### config.mk
export PLATFORM = asap7
export DESIGN_NAME = conv_layer_scheduler
export DESIGN_NICKNAME = d
export VERILOG_FILES = /design/src/rtl/conv_layer_scheduler.sv
export SDC_FILE = /design/constraint.sdc
export NUM_CORES = 1
export LEC_CHECK = 0
export BUFFER_PORTS_ARGS = -buffer_cell BUFx2_ASAP7_75t_R
export CAP_MARGIN = 20
export CORE_ASPECT_RATIO = 2
export CORE_UTILIZATION = 45
export CORNER = TC
export CTS_CLUSTER_DIAMETER = 20
export CTS_CLUSTER_SIZE = 16
export DETAILED_ROUTE_END_ITERATION = 7
export PLACE_DENSITY = 0.82
export SYNTH_ARGS = -nofsm -noshare
export SYNTH_HDL_FRONTEND = slang
export SYNTH_SLANG_ARGS = --single-unit
### constraint.sdc
# times in ps, capacitances in fF
create_clock -name clk -period 440 [get_ports clk]
set_clock_uncertainty 5 [all_clocks]
set_input_delay 66 -clock clk [delete_from_list [all_inputs] [get_ports clk]]
set_output_delay 66 -clock clk [all_outputs]
set_load 10 [all_outputs]
### src/rtl/conv_layer_scheduler.sv
// ============================================================================
// Module      : conv_layer_scheduler
// Description : Sequences one pass of a convolutional layer over an image held
//               in a synchronous pixel memory. Reads pixels in raster order,
//               clocks them into the layer only while downstream can accept a
//               result, flushes the layer pipeline with zeros once the image is
//               exhausted, and forwards result pixels downstream.
//
// Ports
//   clk               : clock, all logic on rising edge
//   rst_n             : asynchronous active-low reset
//   start             : one-cycle pulse, begins a pass (honoured only when idle)
//   abort             : synchronous cancel of a pass in progress
//   src_addr          : pixel memory read address
//   src_rd_en         : pixel memory read strobe (data valid next cycle)
//   src_data          : pixel memory read data
//   layer_clk_en      : clock enable for the convolutional layer
//   layer_input_data  : pixel fed to the layer (zero outside streaming)
//   layer_valid       : layer result valid
//   layer_output_data : layer result
//   out_data          : result pixel to downstream
//   out_valid         : result pixel present
//   out_ready         : downstream accepts
//   busy              : pass in progress
//   done              : one-cycle pulse, pass complete
//   error             : sticky, flush ran too long; cleared by start
//
// Revision    : 1.0 - initial release
// ============================================================================
`timescale 1ns/1ps
`default_nettype none

module conv_layer_scheduler #(
    parameter int I_WIDTH      = 8,
    parameter int O_WIDTH      = 16,
    parameter int CHANNELS_IN  = 3,
    parameter int CHANNELS_OUT = 5,
    parameter int IMAGE_WIDTH  = 64,
    parameter int IMAGE_HEIGHT = 32,
    parameter int FILTER_SIZE  = 5,
    parameter int FLUSH_MAX    = 256,
    localparam int N_IN        = IMAGE_WIDTH * IMAGE_HEIGHT,
    localparam int N_OUT       = (IMAGE_WIDTH - FILTER_SIZE + 1) * (IMAGE_HEIGHT - FILTER_SIZE + 1),
    localparam int ADDR_W      = (N_IN > 1) ? $clog2(N_IN) : 1
) (
    input  logic                             clk,
    input  logic                             rst_n,
    input  logic                             start,
    input  logic                             abort,
    output logic [ADDR_W-1:0]                src_addr,
    output logic                             src_rd_en,
    input  logic [CHANNELS_IN*I_WIDTH-1:0]   src_data,
    output logic                             layer_clk_en,
    output logic [CHANNELS_IN*I_WIDTH-1:0]   layer_input_data,
    input  logic                             layer_valid,
    input  logic [CHANNELS_OUT*O_WIDTH-1:0]  layer_output_data,
    output logic [CHANNELS_OUT*O_WIDTH-1:0]  out_data,
    output logic                             out_valid,
    input  logic                             out_ready,
    output logic                             busy,
    output logic                             done,
    output logic                             error
);

    localparam int c_OCNT_W = $clog2(N_OUT + 1);
    localparam int c_FCNT_W = $clog2(FLUSH_MAX + 1);

    localparam logic [ADDR_W-1:0]   c_ADDR_LAST  = ADDR_W'(N_IN - 1);
    localparam logic [ADDR_W-1:0]   c_ADDR_ONE   = ADDR_W'(1);
    localparam logic [c_OCNT_W-1:0] c_OCNT_LAST  = c_OCNT_W'(N_OUT - 1);
    localparam logic [c_OCNT_W-1:0] c_OCNT_ONE   = c_OCNT_W'(1);
    localparam logic [c_FCNT_W-1:0] c_FCNT_LAST  = c_FCNT_W'(FLUSH_MAX - 1);
    localparam logic [c_FCNT_W-1:0] c_FCNT_ONE   = c_FCNT_W'(1);

    typedef enum logic [2:0] {
        S_IDLE   = 3'd0,
        S_PRIME  = 3'd1,
        S_STREAM = 3'd2,
        S_FLUSH  = 3'd3,
        S_FINISH = 3'd4
    } state_t;

    state_t                r_state;
    state_t                w_state_nxt;
    // r_addr is the address of the pixel currently presented on src_data.
    logic [ADDR_W-1:0]     r_addr;
    logic [ADDR_W-1:0]     w_addr_nxt;
    logic [c_OCNT_W-1:0]   r_out_cnt;
    logic [c_OCNT_W-1:0]   w_out_cnt_nxt;
    logic [c_FCNT_W-1:0]   r_flush_cnt;
    logic [c_FCNT_W-1:0]   w_flush_cnt_nxt;
    logic                  r_error;
    logic                  w_error_nxt;

    logic                  w_active;
    logic                  w_xfer;
    logic                  w_last_xfer;

    assign error = r_error;

    // ------------------------------------------------------------------
    // State and counter registers
    // ------------------------------------------------------------------
    always_ff @(posedge clk or negedge rst_n) begin
        if (!rst_n) begin
            r_state     <= S_IDLE;
            r_addr      <= '0;
            r_out_cnt   <= '0;
            r_flush_cnt <= '0;
            r_error     <= 1'b0;
        end else begin
            r_state     <= w_state_nxt;
            r_addr      <= w_addr_nxt;
            r_out_cnt   <= w_out_cnt_nxt;
            r_flush_cnt <= w_flush_cnt_nxt;
            r_error     <= w_error_nxt;
        end
    end

    // ------------------------------------------------------------------
    // Next-state and output logic
    // ------------------------------------------------------------------
    always_comb begin
        w_state_nxt      = r_state;
        w_addr_nxt       = r_addr;
        w_out_cnt_nxt    = r_out_cnt;
        w_flush_cnt_nxt  = r_flush_cnt;
        w_error_nxt      = r_error;
        src_addr         = r_addr;
        src_rd_en        = 1'b0;
        layer_clk_en     = 1'b0;
        layer_input_data = '0;
        out_data         = '0;
        out_valid        = 1'b0;
        busy             = 1'b1;
        done             = 1'b0;

        w_active    = (r_state == S_STREAM) || (r_state == S_FLUSH);
        w_xfer      = w_active && layer_valid && out_ready;
        w_last_xfer = w_xfer && (r_out_cnt == c_OCNT_LAST);

        // Result forwarding is only meaningful while the layer is running;
        // outside that window the outputs are held at zero.
        if (w_active) begin
            out_valid    = layer_valid;
            out_data     = layer_output_data;
            layer_clk_en = out_ready;
        end

        case (r_state)
            S_IDLE: begin
                busy = 1'b0;
                if (start) begin
                    w_state_nxt     = S_PRIME;
                    w_addr_nxt      = '0;
                    w_out_cnt_nxt   = '0;
                    w_flush_cnt_nxt = '0;
                    w_error_nxt     = 1'b0;
                end
            end

            S_PRIME: begin
                // Fetch pixel 0 so it is on src_data for the first STREAM cycle.
                src_rd_en   = 1'b1;
                src_addr    = '0;
                w_state_nxt = S_STREAM;
            end

            S_STREAM: begin
                layer_input_data = src_data;
                if (out_ready) begin
                    if (r_addr != c_ADDR_LAST) begin
                        // Prefetch the next pixel while the current one is consumed.
                        src_rd_en  = 1'b1;
                        src_addr   = r_addr + c_ADDR_ONE;
                        w_addr_nxt = r_addr + c_ADDR_ONE;
                    end else begin
                        w_state_nxt = S_FLUSH;
                    end
                end
            end

            S_FLUSH: begin
                if (out_ready) begin
                    if (r_flush_cnt == c_FCNT_LAST) begin
                        w_state_nxt = S_IDLE;
                        w_error_nxt = 1'b1;
                    end else begin
                        w_flush_cnt_nxt = r_flush_cnt + c_FCNT_ONE;
                    end
                end
            end

            S_FINISH: begin
                done        = 1'b1;
                w_state_nxt = S_IDLE;
            end

            default: begin
                w_state_nxt = S_IDLE;
            end
        endcase

        // A completing transfer wins over both a pending FLUSH entry and a
        // flush timeout landing in the same cycle.
        if (w_xfer) begin
            if (w_last_xfer) begin
                w_state_nxt = S_FINISH;
                w_error_nxt = r_error;
            end else begin
                w_out_cnt_nxt = r_out_cnt + c_OCNT_ONE;
            end
        end

        // Abort has the final say, even over a simultaneous transfer.
        if (abort && (r_state != S_IDLE)) begin
            w_state_nxt = S_IDLE;
            w_error_nxt = r_error;
        end

        // Every return to IDLE leaves the counters cleared.
        if ((w_state_nxt == S_IDLE) && (r_state != S_IDLE)) begin
            w_addr_nxt      = '0;
            w_out_cnt_nxt   = '0;
            w_flush_cnt_nxt = '0;
        end
    end

endmodule

`default_nettype wire

==> results by group, run 1 <==
Final layout
  – Area Overhead vs Synth: 43.61%
  – Final core occ: between 60% and 70%
  – Non-Filler Instances: 752
  – Sequential cell area: 13.27 sq um
  – Most frequent cells in the layout: BUFx2, AND3x1, DFFASRHQNx1, TIEHIx1, AND2x2
  – Nets: 757
  – ANT cells: 0
  – Multi-input gate area: 29.26 sq um
  – Post-route cell area: 66.79 sq um
  – Most common cell after layout, fill and taps aside: BUFx2
  – Fillers: 585
  – Share of layout cells above drive strength 1: 50.15%

Clock tree
  – CTS Buf Count: 5
  – Skew-Pair Late Insertion Delay: 56 ps
  – Clk sink count: 35
  – Max clock buf depth: 2
  – TritonCTS clock tree: done
  – Root buffer cell: BUFx4
  – Clk slew on worst S/H paths: 24 ps
  – H-Tree Depth: 2

STA
  – Slew headroom: 49.86%
  – Slew at the pin closest to its max-slew limit: 160.4 ps
  – Slew Viols, Final: 0
  – Final Setup Violations: 0
  – Final hold viol count: 0
  – WHS: 25.35 ps
  – Tmin final: 428.2 ps
  – Max Fclk: 2335 MHz
  – Final Cycle Share: 97.33%

Routing
  – Wirelength per Cell: about 2.1 um
  – Drt pass-1 iters: 4
  – ANT nets after route: 0
  – Routed vias/inst: 6.573
  – Vias post-DR: 4943
  – WL final: 1555 um
  – Number of remaining DRC errors: 0
  – Iter 0 DRT Violations: 128

Floorplanning
  – Die height: 16.38 um
  – Top Ports: 231
  – Die Wd: just over 9 um
  – Initial Util: 46.47%
  – Core ar.: 100.1 sq um
  – Die area: 150.5 sq um
  – Row count: 52

Place
  – GP Congestion: ~0.62
  – Inst Count DP: ~740
  – DP Area: around 66 sq um
  – I/O Buffers: 230
  – Hpwl dp: 1297 um

Synth
  – Post-synth top area cell: DFFASRHQNx1
  – Synthesized area: ~47 sq um
  – Ys async rst share: 100.0%
  – Mean cell area of the mapped netlist: 0.1154 sq um
  – Main area contributors after synthesis: DFFASRHQNx1, AND3x1, AND2x2
  – Synth cell types: 28
  – Synth top area share: 28.53%
  – Total of warnings raised by yosys: 1
  – Ys flop type: DFFASRHQNx1
  – Register area share after synthesis: ~29%
  – Mapped Cells: ~400
  – Yosys reg bits: 35

Global routing
  – Total global routing overflow: 0
  – Vias in the first global route: around 4500
  – First-pass GRT wire length: around 2300 um
  – GRT Util Overall: 12.16%
  – Largest net degree at the start of global routing: 94

Worst setup path
  – Crit Path Category: register to primary output
  – Critical path arrival: ~360 ps
  – Critical path capture point type: primary output
  – CP max FO: 5
  – Worst Path Required: between 300 and 400 ps
  – Nature of the critical path startpoint: register

Power and ir drop
  – Leakage power: between 50 and 60 nW
  – VDD IR-drop max: 4625 uV
  – Overall Power: 0.8110 mW
  – Cell Pwr Density: 12140 nW/um^2

Flow run
  – Max_cap viols: 0

Outcome
  – Outcome: finished, final reports clean

Hold path
  – Hold WC Path Type: input pin to async pin
[flip-flops by register name, summed over array words and instances (netlist names)]
name and flops:
r_out_cnt 11, r_flush_cnt 9, r_addr 11, error 1
r_state 3
[synth_stat cells (7+ instances only)]
master / number
INVx1: 31
AO21x1: 23
OR3x1: 16
OR5x1: 8
NAND2x1: 15
AND2x2: 34
OA211x2: 10
OR4x1: 13
AND3x1: 101
DFFASRHQNx1: 35
OA21x2: 22
OAI21x1: 7
AOI211x1: 7
AND4x1: 8
BUFx2: 32
AOI21x1: 12
NOR2x1: 12
[power breakdown]
part | internal, mW | leakage (nW) | total, mW | switching [mW]
registers | 0.0660 | 4.98 | 0.0763 | 0.0103
logic | 0.192 | 50.5 | 0.677 | 0.485
clock network | 0.0235 | 0.853 | 0.0579 | 0.0344
total | 0.281 | 56.3 | 0.811 | 0.530
[what timing repair did]
item | CTS | global route
setup endpoints to repair | 2 | 27
setup buffers | 0 | 3
gates resized for setup | 1 | 2
hold buffers | 0 | 0
[worst max-delay path, stage by stage, from the launching register on]
cell         delay, ps
DFFASRHQNx1         78
OR4x1               58
NOR2x1              30
NAND2x1             22
OR5x1               58
NAND2x1             15
BUFx2               38
[per-stage QoR]
| stage | setup slack [ps] | setup TNS (ps) |
|---|---|---|
| 6_report | 11.76 | 0 |
| 5_1_grt | -0.3907 | -0.3907 |
| 4_1_cts | 3.894 | 0 |
| 3_5_place_dp | 56.35 | 0 |
| 3_3_place_gp | 60.70 | 0 |
| 2_1_floorplan | 76.86 | 0 |
[layer usage]
| metal | GRT usage [%] | routed length (um) | vias up |
|---|---|---|---|
| M7 | 0 | 0 | - |
| M5 | 4.779 | 102 | 0 |
| M4 | 4.995 | 212 | 83 |
| M2 | 23.21 | 473 | 2527 |
| M1 | - | - | 1889 |
| M6 | 0 | 0 | 0 |
| M3 | 26.22 | 768 | 444 |
[path summary, 6_finish.rpt]
check | slack [ps] | cells after the start | start | end
max reg2reg | 67 | 5 | r_out_cnt[1]$_DFF_PN0_ | r_addr[9]$_DFFE_PN0P_
max | 12 | 6 | r_addr[2]$_DFFE_PN0P_ | src_addr[6]
min | 25 | 1 | rst_n | r_flush_cnt[2]$_DFFE_PN0P_
min in group clk | 39 | 3 | abort | r_state[2]$_DFF_PN0_
max in group asynchronous | 365 | 1 | rst_n | r_addr[4]$_DFFE_PN0P_
min reg2reg | 66 | 2 | error$_DFFE_PN0P_ | error$_DFFE_PN0P_
[layout make-up]
class,instances,area share [%]
clock buffers,5,0.7640
repair buffers,238,26.33
flip-flops and latches,35,19.86
inverters,31,2.052
multi-input cells,301,43.81
clock inverters,3,0.3493
tie cells,35,2.292
well taps,104,4.540
[cells by family (layout without fill, tap and decap cells)]
family / after synthesis / after routing / synth area share [%]
buffers and inverters: 66 / 277 / 8.746
flip-flops: 35 / 35 / 28.53
other: 1 / 35 / 0.09404
AO/OA/AOI/OAI: 86 / 86 / 20.69
AND/OR/NAND/NOR: 214 / 214 / 41.60
XOR/XNOR: 1 / 1 / 0.3448
Power figures use the tool's default switching activity.
==> run 2: changes to the inputs <==
- CORE_MARGIN: not set -> 0.5
- MAX_ROUTING_LAYER: not set -> M5
==> results by group, run 2 (synthesis gave the netlist of run 1 again) <==
Place
  – I/O Buffers: 230 (unchanged)
  – GP Congestion: 0.5814 (-6.0%)
  – Hpwl dp: 965.4 um (-26%)
  – Pre-CTS WS: 56.12 ps (-0.2346 ps)

Worst setup path
  – Critical path arrival: 359 ps (+2 ps)
  – CP max FO: 7 (+2)
  – WP buf/inv: 1 (unchanged)
  – Worst path max stage delay: 82 ps (+4 ps)
  – Critical path capture point type: primary output
  – Crit Path Category: register to primary output
  – Critical-path cell list: OR4x1 -> OR3x1 -> OR5x1 -> OA211x2 -> BUFx2
  – Worst Path Required: 369 ps (about the same)
  – Critical path's slowest cell: DFFASRHQNx1
  – Crit path max-delay family: simple AND/OR/NAND/NOR gates
  – Nature of the critical path startpoint: register

STA
  – Final TNS setup: 0 ps (unchanged)
  – Slew headroom: 50.47% (+0.61 points)
  – Final Cycle Share: 97.79% (+0.46 points)
  – RSZ-0062 raised after global routing: false
  – Final Setup Violations: 0 (unchanged)
  – Slew at the pin closest to its max-slew limit: 158.5 ps (-1.956 ps)
  – Max Fclk: 2324 MHz (-0.47%)
  – Tmin final: 430.3 ps (+2.023 ps)
  – Final Worst Setup Slack: 9.737 ps (-2.023 ps)
  – Final hold viol count: 0 (unchanged)
  – Slew Viols, Final: 0 (unchanged)

Final layout
  – ANT cells: 0 (unchanged)
  – Most common cell after layout, fill and taps aside: BUFx2
  – Share of layout cells above drive strength 1: 50.31% (+0.15 points)
  – Area Overhead vs Synth: 44.42%
  – Final core occ: 65.85% (-0.89 points)
  – Largest regs: r_addr x11, r_out_cnt x11, r_flush_cnt x9
  – Nets: 759 (+0.26%)
  – Fillers: 593 (+1.4%)
  – Most frequent cells in the layout: BUFx2, AND3x1, DFFASRHQNx1, TIEHIx1, AND2x2

Clock tree
  – Clk slew on worst S/H paths: 22 ps (-2 ps)
  – Root buffer cell: BUFx4
  – Skew-Pair Late Insertion Delay: 55 ps (about the same)
  – TritonCTS clock tree: done
  – Max clock buf depth: 2 (unchanged)
  – CTS Buf Count: 5 (unchanged)
  – Clk sink count: 35 (unchanged)
  – H-Tree Depth: 2 (unchanged)
  – CTS Hold Bufs: 0 (unchanged)

Flow run
  – Max_cap viols: 0 (unchanged)

Routing
  – M2 Wirelength: 383 um (-19%)
  – M4 wire len: 173 um (-18%)
  – ANT nets after route: 0 (unchanged)
  – Number of remaining DRC errors: 0 (unchanged)
  – Iter 0 DRT Violations: 122 (-4.7%)
  – WL final: 1233 um (-21%)
  – Routed vias/inst: 6.253 (-4.9%)
  – M3 routed WL: 587 um (-24%)
  – Vias post-DR: 4727 (-4.4%)
  – Wirelength per Cell: 1.631 um (-21%)
  – Max layer used: M5
  – Drt pass-1 iters: 3 (-1)

Floorplanning
  – Row count: 53 (+1.9%)
  – Top Ports: 231 (unchanged)
  – Die height: 15.38 um (-6.1%)
  – Die area: 125.9 sq um (-16%)
  – Die Wd: 8.188 um (-11%)
  – Core ar.: 102.0 sq um (+1.9%)
  – Initial Util: 45.60% (-0.88 points)

Global routing
  – Vias in the first global route: 4292 (-4.3%)
  – First-pass GRT wire length: 1893 um (-19%)
  – Largest net degree at the start of global routing: 94 (unchanged)
  – Total global routing overflow: 0 (unchanged)
  – GRT Util Overall: 14.82% (+2.7 points)

Power and ir drop
  – Cell Pwr Density: 12090 nW/um^2 (-0.45%)
  – Leakage power: 57.12 nW (+1.5%)
  – VDD IR-drop max: 4004 uV (-13%)
  – Overall Power: 0.8119 mW (+0.11%)

Outcome
  – Outcome: finished, final reports clean

Hold path
  – Hold WC Path Type: input pin to async pin
## run 2: routing by layer
layer  vias up  track usage, %
M5           0           4.835
M1        1893               -
M7           -               -
M4         125           3.602
M3         384           22.81
M6           0               -
M2        2325           24.49
## run 2: path summary, 6_finish.rpt
check                      cells past startpoint              startpoint  slack (ps)                          to
hold reg to reg                                2       error$_DFFE_PN0P_          65           error$_DFFE_PN0P_
min in group clk                               3                   abort          41        r_state[2]$_DFF_PN0_
setup / recovery                               5   r_addr[5]$_DFFE_PN0P_          10                 src_addr[9]
max in group asynchronous                      1                   rst_n         366  r_flush_cnt[7]$_DFFE_PN0P_
hold / removal                                 1                   rst_n          30       r_addr[1]$_DFFE_PN0P_
setup reg to reg                               5  r_out_cnt[1]$_DFF_PN0_          73       r_addr[9]$_DFFE_PN0P_
## run 2: cell type report
class                      instances  area (sq um)  share of cell area [%]
clock buffer                       8        0.9331                   1.389
inverter                          31         1.371                   2.040
multi-input combinational        301         29.16                   43.41
sequential                        35         13.27                   19.75
tap                              106         3.091                   4.602
tie                               35         1.531                   2.279
timing repair buffer             240         17.82                   26.52
## run 2: worst register-to-register path, delay by kind of cell, from the launching register on
family           cells  stage delay, ps
DFF                  1              81
and+or+nand+nor      5             267
## run 2: through the flow
step                instance area (sq um)  instances  hold slack [ps]
finish                              67.17        756            29.91
global route                        67.17        756            33.98
CTS                                 66.69        751            32.92
detailed placement                  65.71        743            65.18
global placement                    65.71        743            64.09
floorplan                           48.00        437            39.84
## run 2: timing repair
item | in CTS | in global routing
pin swaps | 0 | 1
setup buffers | 0 | 5
endpoints found under the setup margin | 2 | 3
resized for setup | 2 | 2
cloned | 0 | 0
## run 2: where the power goes
| part | internal, mW | total (mW) | leakage (nW) | switching (mW) |
|---|---|---|---|---|
| sequential | 0.0661 | 0.0765 | 4.98 | 0.0105 |
| clock | 0.0379 | 0.0684 | 1.14 | 0.0306 |
| combinational | 0.191 | 0.667 | 51.0 | 0.476 |
==> run 3: changes to the inputs <==
- clock period: 440 -> 510 ps (I/O delays scaled with it)
==> results by group, run 3 (synthesis gave the netlist of run 1 again) <==
STA
  – Final Setup Violations: 0 (unchanged)
  – Final TNS setup: 0 ps (unchanged)
  – WHS: 39.46 ps (+9.542 ps)
  – RSZ-0062 raised after global routing: false
  – Final Worst Setup Slack: 21.50 ps (+11.76 ps)
  – Slew headroom: 34.06% (-16 points)
  – Final Cycle Share: 95.78%
  – Max Fclk: 2047 MHz
  – Slew at the pin closest to its max-slew limit: 211.0 ps (+52.54 ps)
  – Final hold viol count: 0 (unchanged)
  – Slew Viols, Final: 0 (unchanged)
  – Tmin final: just under 500 ps

Final layout
  – Share of layout cells above drive strength 1: 49.46% (-0.85 points)
  – Non-Filler Instances: 749 (-0.93%)
  – Post-route cell area: 66.37 sq um (-1.2%)
  – Most frequent cells in the layout: BUFx2, AND3x1, DFFASRHQNx1, TIEHIx1, AND2x2
  – Nets: 752 (-0.92%)
  – Final core occ: 65.07% (-0.79 points)
  – Largest regs: r_addr x11, r_out_cnt x11, r_flush_cnt x9
  – Most common cell after layout, fill and taps aside: BUFx2
  – ANT cells: 0 (unchanged)
  – Area Overhead vs Synth: 42.70%

Place
  – DP Area: 65.42 sq um (-0.44%)
  – Inst Count DP: 741 (-0.27%)
  – Hpwl dp: 942.8 um (-2.3%)
  – Pre-CTS WS: 87.77 ps (+31.65 ps)
  – I/O Buffers: 230 (unchanged)
  – GP Congestion: 0.5823 (+0.15%)

Global routing
  – GRT Util Overall: 14.73% (-0.088 points)
  – Total global routing overflow: 0 (unchanged)
  – First-pass GRT wire length: 1882 um (-0.58%)
  – Vias in the first global route: 4215 (-1.8%)
  – Largest net degree at the start of global routing: 86 (-8.5%)

Power and ir drop
  – Leakage power: 55.23 nW (-3.3%)
  – VDD IR-drop max: 3412 uV (-15%)
  – Overall Power: 0.6980 mW (-14%)
  – Cell Pwr Density: 10520 nW/um^2 (-13%)

Outcome
  – Outcome: finished, final reports clean

Floorplanning
  – Die height: 15.38 um (unchanged)
  – Die area: 125.9 sq um (unchanged)
  – Row count: 53 (unchanged)
  – Die Wd: 8.188 um (unchanged)
  – Core ar.: 102.0 sq um (unchanged)
  – Top Ports: 231 (unchanged)
  – Initial Util: 45.60% (unchanged)

Routing
  – Wirelength per Cell: 1.601 um (-1.8%)
  – Drt pass-1 iters: 3 (unchanged)
  – WL final: 1199 um (-2.8%)
  – Number of remaining DRC errors: 0 (unchanged)
  – ANT nets after route: 0 (unchanged)
  – Routed vias/inst: 6.294 (+0.66%)
  – Iter 0 DRT Violations: 76 (-38%)
  – Vias post-DR: 4714 (-0.28%)

Hold path
  – Hold WC Path Type: input pin to async pin

Flow run
  – Max_cap viols: 0 (unchanged)

Clock tree
  – Clk slew on worst S/H paths: 22 ps (about the same)
  – CTS-repair resized insts: 0 (-2)
  – CTS Buf Count: 5 (unchanged)
  – H-Tree Depth: 2 (unchanged)
  – TritonCTS clock tree: done
  – Clk sink count: 35 (unchanged)
  – Max clock buf depth: 2 (unchanged)
  – Root buffer cell: BUFx4
  – Skew-Pair Late Insertion Delay: 56 ps (about the same)
  – Postcts setup bufs: 0 (unchanged)
  – CTS Hold Bufs: 0 (unchanged)

Worst setup path
  – Crit Path Category: register to primary output
  – Nature of the critical path startpoint: register
  – Worst path max stage delay: 91 ps (+9 ps)
  – Critical path's slowest cell: DFFASRHQNx1
  – Critical path capture point type: primary output
  – Worst Path Required: 429 ps (+59 ps)
  – CP max FO: 17 (+10)
  – Critical-path cell list: INVx1 -> OR3x1 -> OR2x2 -> OAI21x1 -> OA211x2 -> BUFx2
  – Critical path arrival: 407 ps (+48 ps)
==> run 3: power by group <==
part / total, mW / leakage [nW] / switching (mW) / internal (mW)
Sequential: 0.0694 / 4.98 / 0.0124 / 0.0570
Clock: 0.0600 / 1.18 / 0.0283 / 0.0317
Combinational: 0.569 / 49.1 / 0.406 / 0.162
Total: 0.698 / 55.2 / 0.447 / 0.251
==> run 3: per-layer routing <==
| metal | global-route usage [%] | routed length, um |
|---|---|---|
| M4 | 3.866 | 182 |
| M7 | - | 0 |
| M3 | 20.91 | 537 |
| M2 | 25.29 | 379 |
| M5 | 5.876 | 99 |
| M6 | - | 0 |
==> run 3: worst max-delay path: cells and delay by family (launching register included) <==
kind / cells / cell delay [ps]
AOI/OAI and AO/OA: 2 / 54
buffers and inverters: 2 / 78
DFF: 1 / 91
and+or+nand+nor: 2 / 126
==> run 3: worst paths after layout <==
path	from	end	slack [ps]	cells past startpoint
max reg2reg	r_state[1]$_DFF_PN0_	r_flush_cnt[6]$_DFFE_PN0P_	128	6
max in group asynchronous	rst_n	r_out_cnt[7]$_DFF_PN0_	428	1
min	rst_n	r_addr[3]$_DFFE_PN0P_	39	1
max	r_state[2]$_DFF_PN0_	src_addr[9]	22	6
min reg2reg	error$_DFFE_PN0P_	error$_DFFE_PN0P_	65	2
min in group clk	abort	r_state[2]$_DFF_PN0_	50	3
==> run 3: layout make-up <==
type | instances | area, sq um
fillers | 608 | 35.63
multi-input cells | 301 | 29.13
repair buffers | 233 | 17.03
flip-flops and latches | 35 | 13.27
well taps | 106 | 3.091
tie cells | 35 | 1.531
inverters | 31 | 1.371
clock buffers | 7 | 0.8602
clock inverters | 1 | 0.08748
